### config.mk
export PLATFORM = ihp-sg13g2
export DESIGN_NAME = array_addition
export DESIGN_NICKNAME = d
export VERILOG_FILES = /design/src/rtl/array_addition.sv
export SDC_FILE = /design/constraint.sdc
export NUM_CORES = 1
export LEC_CHECK = 0
export BUFFER_PORTS_ARGS = -buffer_cell sg13g2_buf_2
export CORE_MARGIN = 17
export CORE_UTILIZATION = 46
export DETAILED_ROUTE_END_ITERATION = 10
export PLACE_DENSITY = 0.78
export SETUP_SLACK_MARGIN = 0.4
export SLEW_MARGIN = 20
export SYNTH_ARGS = -nofsm -noshare
export SYNTH_HDL_FRONTEND = slang
export SYNTH_SLANG_ARGS = --single-unit
export TNS_END_PERCENT = 5
### constraint.sdc
create_clock -name clk -period 0.8 [get_ports clk]
set_input_delay 0.12 -clock clk [delete_from_list [all_inputs] [get_ports clk]]
set_output_delay 0.12 -clock clk [all_outputs]
set_load 0.03 [all_outputs]
### src/rtl/array_addition.sv
// Registered element-wise adder for two packed unsigned arrays, with per-lane carry flags.
// Optional saturating lanes when ARRAY_ADD_SAT_EN is defined; wrap-around otherwise.
module array_addition #(
  parameter int ELEM_W = 3,
  parameter int N_ELEM = 9
) (
  input  logic                       clk,
  input  logic                       rst,
  input  logic                       in_valid,
  input  logic [N_ELEM*ELEM_W-1:0]   flatArray1,
  input  logic [N_ELEM*ELEM_W-1:0]   flatArray2,
  output logic                       out_valid,
  output logic [N_ELEM*ELEM_W-1:0]   flatResult,
  output logic [N_ELEM-1:0]          overflow
);

  logic [N_ELEM*ELEM_W-1:0] w_res;
  logic [N_ELEM-1:0]        w_ovf;

  logic                     r_valid;
  logic [N_ELEM*ELEM_W-1:0] r_res;
  logic [N_ELEM-1:0]        r_ovf;

  // Each lane is its own ELEM_W+1 bit add, so no carry can leak into a neighbour.
  for (genvar g = 0; g < N_ELEM; g++) begin : g_lane
    logic [ELEM_W:0] w_full;

    assign w_full   = {1'b0, flatArray1[g*ELEM_W +: ELEM_W]}
                    + {1'b0, flatArray2[g*ELEM_W +: ELEM_W]};
    assign w_ovf[g] = w_full[ELEM_W];

`ifdef ARRAY_ADD_SAT_EN
    assign w_res[g*ELEM_W +: ELEM_W] = w_full[ELEM_W] ? {ELEM_W{1'b1}}
                                                      : w_full[ELEM_W-1:0];
`else
    assign w_res[g*ELEM_W +: ELEM_W] = w_full[ELEM_W-1:0];
`endif
  end

  // Data registers hold their last sum while idle; only the strobe drops.
  always_ff @(posedge clk) begin
    if (rst) begin
      r_valid <= 1'b0;
      r_res   <= '0;
      r_ovf   <= '0;
    end else begin
      r_valid <= in_valid;
      if (in_valid) begin
        r_res <= w_res;
        r_ovf <= w_ovf;
      end
    end
  end

  assign out_valid  = r_valid;
  assign flatResult = r_res;
  assign overflow   = r_ovf;

endmodule

==> impl_metrics.csv, run 1 <==
group,metric,value,unit
run_status,status,"finished, final reports clean",
flow_run,drv_cap,0,
timing,max-slew-margin-rel,0.913,
place,io_buffers,93,
drt,drt_iter0_markers,144,
yosys,synth_top_area_frac,0.453,
yosys,ys_top_cells_by_count,"nor2_1, dfrbpq_1, a21oi_1",
critical_path,cp_data_arrival_time,510,ps
floorplan,initial_core_util,0.476,
drt,drt-pass1-iter-count,4,
yosys,yosys_warnings,1,
drt,wl,9.29,mm
cts,holdBufCountCts,0,
layout,finalNetCount,469,
critical_path,critPathSlowestCell,"dfrbpq_2",
timing,hold_violations,0,
drt,drc,0,
yosys,synth_ff_type,"dfrbpq_1",
layout,finish.utilization,0.717,
floorplan,die-area,16200,sq um
timing,fin_worst_skew,0,ps
cts,clkSinkCount,37,
grt,grt_max_degree,9,
drt,drt-metal2-wl,5.71,mm
critical_path,worst-path-buf-inv,1,
floorplan,die_w,127,um
drt,vias_per_cell,5.19,
cts,path_clk_slew,40,ps
critical_path,worstPathCellList,"buf_8",
yosys,synth_largest_area_cell,"dfrbpq_1",
drt,num_vias,2144,
critical_path,crit_family,"flip-flops",
timing,tns,0,ps
grt,grt_pass1_wl,14.5,mm
cts,ctsRootBufferMaster,"buf_4",
timing,drv_slew,0,
timing,fanout_violations,0,
grt,grt_pass1_vias,2220,
power_and_ir_drop,power.leakage,0.202,uW
critical_path,critPathCaptureType,"output pin",
yosys,synth_most_common_cell,"nor2_1",
drt,postRouteAntennaNets,0,
timing,worst_pin_slew,219,ps
cts,clk_latency,220,ps
floorplan,nWellTaps,0,
cts,cts_buffer_depth,2,
yosys,ys_ff_latch,37,
timing,period_minus_slack,630,ps
layout,drive_gt1_frac,0.366,
critical_path,startpoint_type,"flop",
min_path,min_path_type,"in -> reg",
layout,syn_to_final_growth,50.4,%
drt,route.metal3.wl,3.32,mm
timing,finalCritPeriodShare,0.787,
timing,rsz0062_at_grt,"yes",
layout,postLayoutCellArea,6020,sq um
cts,h-tree-depth,3,
yosys,synthDistinctLibCells,25,
critical_path,required,680,ps
floorplan,rows,24,
critical_path,critical_path_class,"reg -> out",
yosys,synthTopCellsByArea,"dfrbpq_1, xor2_1, nor2_1, a21oi_1, o21ai_1",
power_and_ir_drop,ir_drop,11200,uV
place,gp_congestion,0.528,
timing,setup_viol,0,
floorplan,core,8400,sq um
yosys,synth_cells,260,
grt,grt.total_usage,0.0818,
place,dp_hpwl,7.23,mm
floorplan,fp.dieH,127,um
yosys,ys_seq_area_frac,0.453,
drt,metal4RoutedLength,267,um
drt,post_drt_wl_per_cell,22.5,um
layout,antenna_cells,0,
critical_path,crit_path_max_fanout,2,
grt,overflow,0,
cts,cts_buffers,9,
power_and_ir_drop,cellPowerDensity,779,nW/um^2
timing,whs,87.7,ps
grt,antenna_found_initial,0,
cts,cts_tree,"done",
floorplan,ios,94,
place,placed_area,5250,sq um
yosys,netlist_area,4000,sq um
timing,fmax,1590,MHz
critical_path,max_stage_delay,210,ps
yosys,avgSynthCellArea,15.4,sq um
-- layer usage --
metal	GRT usage	up-vias	part of all wire
Metal4	0	0	0.029
Metal5	0	-	0
Metal2	0.239	922	0.61
Metal3	0.105	40	0.36
Metal1	-	1182	-
-- sequential cells by signal, summed over array words and instances, names as in the netlist --
signal      flops
flatResult     27
out_valid       1
overflow        9
-- path summary, 6_finish.rpt --
check | startpoint | end | slack [ps] | cells past startpoint
worst min-delay path | rst | flatResult[4] | 90 | 2
worst min register to register | flatResult[9] | flatResult[9] | 320 | 2
worst max register to register | flatResult[26] | flatResult[26] | 240 | 3
worst max-delay path | flatResult[12] | flatResult[12] | 170 | 1
-- cells in the final DEF, fill, tap and decap left out, drive strengths merged --
master,instances
o21ai,24
nor4,4
nor2b,9
buf,126
nor2,40
a21oi,32
xor2,27
a22oi,4
and2,4
dfrbpq,37
and3,5
xnor2,9
tiehi,37
a221oi,4
nand2,9
or2,4
nand3,5
inv,10
nor3,23
-- cell type report --
cell class | count | area, sq um
fillers | 405 | 2380
multi-input cells | 203 | 2010
flip-flops and latches | 37 | 1880
repair buffers | 117 | 1670
tie cells | 37 | 269
clock buffers | 9 | 131
inverters | 7 | 45.4
clock inverters | 3 | 16.3
-- report_power, final --
part           internal, uW  switching, uW  total (uW)
clock                   424            442         866
combinational           551            487        1040
sequential             2710           75.2        2780
-- stage by stage --
| stage | instances | total power, uW | worst slack (ps) |
|---|---|---|---|
| after floorplan | 296 | 3210 | 194 |
| after global placement | 398 | 3560 | 37.1 |
| after detailed placement | 398 | 3580 | -1.87 |
| after CTS | 412 | 4720 | 159 |
| after global routing | 413 | 4890 | 126 |
| final | 413 | 4690 | 170 |
-- timing repair --
item | 4_1_cts | 5_1_grt
resized for setup | 110 | 0
pin swaps | 0 | 0
setup buffers | 2 | 1
endpoints found under the setup margin | 74 | 74
hold endpoints to repair | 0 | 0
-- kinds of logic after synthesis --
logic type / synth area share
AO/OA/AOI/OAI: 0.154
flip-flops: 0.453
other: 0.00181
XOR/XNOR: 0.130
buffers and inverters: 0.0440
AND/OR/NAND/NOR: 0.217
Power figures use the tool's default switching activity.
==> inputs of run 2 (changes only) <==
- CORE_UTILIZATION: 46 -> 51
- PLACE_DENSITY: 0.78 -> 0.82
==> impl_metrics.csv, run 2 (synthesized netlist as in run 1, its figures left out) <==
group,metric,value,unit
drt,drc,0,
floorplan,die_w,123,um
cts,clk_latency,220,ps
grt,grt_max_degree,9,
place,gp_congestion,0.530,
floorplan,ios,94,
power_and_ir_drop,power.leakage,0.140,uW
floorplan,initial_core_util,0.545,
drt,num_vias,2117,
critical_path,startpoint_type,"flop",
drt,metal4RoutedLength,143,um
critical_path,crit_path_max_fanout,1,
cts,cts_tree,"done",
place,dp_hpwl,7.07,mm
drt,vias_per_cell,5.13,
place,place_ws,-4.99,ps
cts,clkSinkCount,37,
timing,worst_pin_slew,187,ps
run_status,status,"finished, final reports clean",
cts,ctsRootBufferMaster,"buf_4",
critical_path,max_stage_delay,200,ps
layout,drive_gt1_frac,0.370,
critical_path,critical_path_class,"reg -> out",
layout,largest_register_ff_count,27,
power_and_ir_drop,clkPwrFrac,0.180,
cts,path_clk_slew,40,ps
timing,hold_violations,0,
power_and_ir_drop,p_int,3680,uW
layout,antenna_cells,0,
drt,wl,8.97,mm
floorplan,rows,22,
timing,drv_slew,0,
critical_path,required,680,ps
place,placed_area,5200,sq um
timing,fanout_violations,0,
floorplan,nWellTaps,0,
timing,setup_ws,170,ps
place,io_buffers,93,
grt,overflow,0,
drt,postRouteAntennaNets,0,
layout,postLayoutCellArea,5980,sq um
grt,grt.total_usage,0.0835,
place,post-place-cells,397,
timing,finalCritPeriodShare,0.787,
floorplan,die-area,15000,sq um
drt,drt_iter0_markers,75,
layout,stdcell_count,413,
power_and_ir_drop,switching_share,0.210,
power_and_ir_drop,cellPowerDensity,778,nW/um^2
timing,fmax,1590,MHz
timing,fin_worst_skew,0,ps
grt,grt_pass1_wl,14.2,mm
min_path,min_path_type,"in -> reg",
timing,rsz0062_at_grt,"yes",
layout,layout_commonest_cell,"buf_2",
drt,drt-pass1-iter-count,4,
floorplan,core,7340,sq um
grt,grt_pass1_vias,2175,
timing,period_minus_slack,630,ps
critical_path,cp_data_arrival_time,510,ps
drt,drt-metal2-wl,5.58,mm
drt,post_drt_wl_per_cell,21.7,um
layout,most-common-layout-cells,"buf_2, buf_8, nor2_1, dfrbpq_2, tiehi",
critical_path,critPathSlowestCell,"dfrbpq_2",
power_and_ir_drop,ir_drop,7530,uV
timing,setup_viol,0,
critical_path,worst-path-buf-inv,1,
drt,route.metal3.wl,3.25,mm
power_and_ir_drop,comb_power_share,0.221,
power_and_ir_drop,p_seq_frac,0.599,
critical_path,worstPathCellList,"buf_8",
critical_path,critPathCaptureType,"output pin",
grt,antenna_found_initial,0,
cts,h-tree-depth,3,
layout,syn_to_final_growth,49.4,%
timing,max-slew-margin-rel,0.925,
cts,cts_buffer_depth,2,
flow_run,drv_cap,0,
critical_path,crit_family,"flip-flops",
cts,cts_buffers,9,
floorplan,fp.dieH,123,um
timing,whs,76.1,ps
power_and_ir_drop,p_switching,977,uW
layout,finalNetCount,469,
==> run 2: layer usage <==
layer | track usage | part of all wire | vias up
Metal5 | 0 | 0 | -
Metal4 | 0 | 0.016 | 0
Metal3 | 0.113 | 0.36 | 24
Metal2 | 0.238 | 0.62 | 910
Metal1 | - | - | 1183
==> run 2: area by class of cell <==
type	count	area (sq um)
multi-input cells	203	2010
flip-flops and latches	37	1880
repair buffers	117	1630
fillers	300	1360
tie cells	37	269
clock buffers	9	131
inverters	7	45.4
clock inverters	3	16.3
==> run 2: worst paths after layout <==
path	cells after the start	from	slack (ps)	end
setup / recovery	1	out_valid	170	out_valid
hold / removal	2	rst	80	flatResult[1]
setup reg to reg	3	flatResult[8]	220	flatResult[8]
hold reg to reg	2	flatResult[21]	320	flatResult[21]
==> run 2: power by group through the flow <==
stage               logic [uW]  registers, uW  clock network, uW
floorplan                  350           2860                  0
global placement           803           2740                  0
global route              1100           2800                949
detailed placement         820           2740                  0
finish                    1030           2790                840
CTS                       1020           2790                862
==> run 2: through the flow <==
| stage | util | power [uW] | TNS [ps] |
|---|---|---|---|
| 2_1_floorplan | - | 3210 | 0 |
| 3_3_place_gp | 0.708 | 3540 | 0 |
| 3_5_place_dp | 0.708 | 3560 | -4.99 |
| 4_1_cts | 0.813 | 4670 | 0 |
| 5_1_grt | 0.814 | 4850 | 0 |
| 6_report | 0.814 | 4650 | 0 |
==> run 2: repair_timing <==
action                                  4_1_cts  5_1_grt
setup buffers                                 3        1
endpoints found under the setup margin       73       73
hold buffers                                  0        0
pin swaps                                     0        0
resized for setup                           110        1
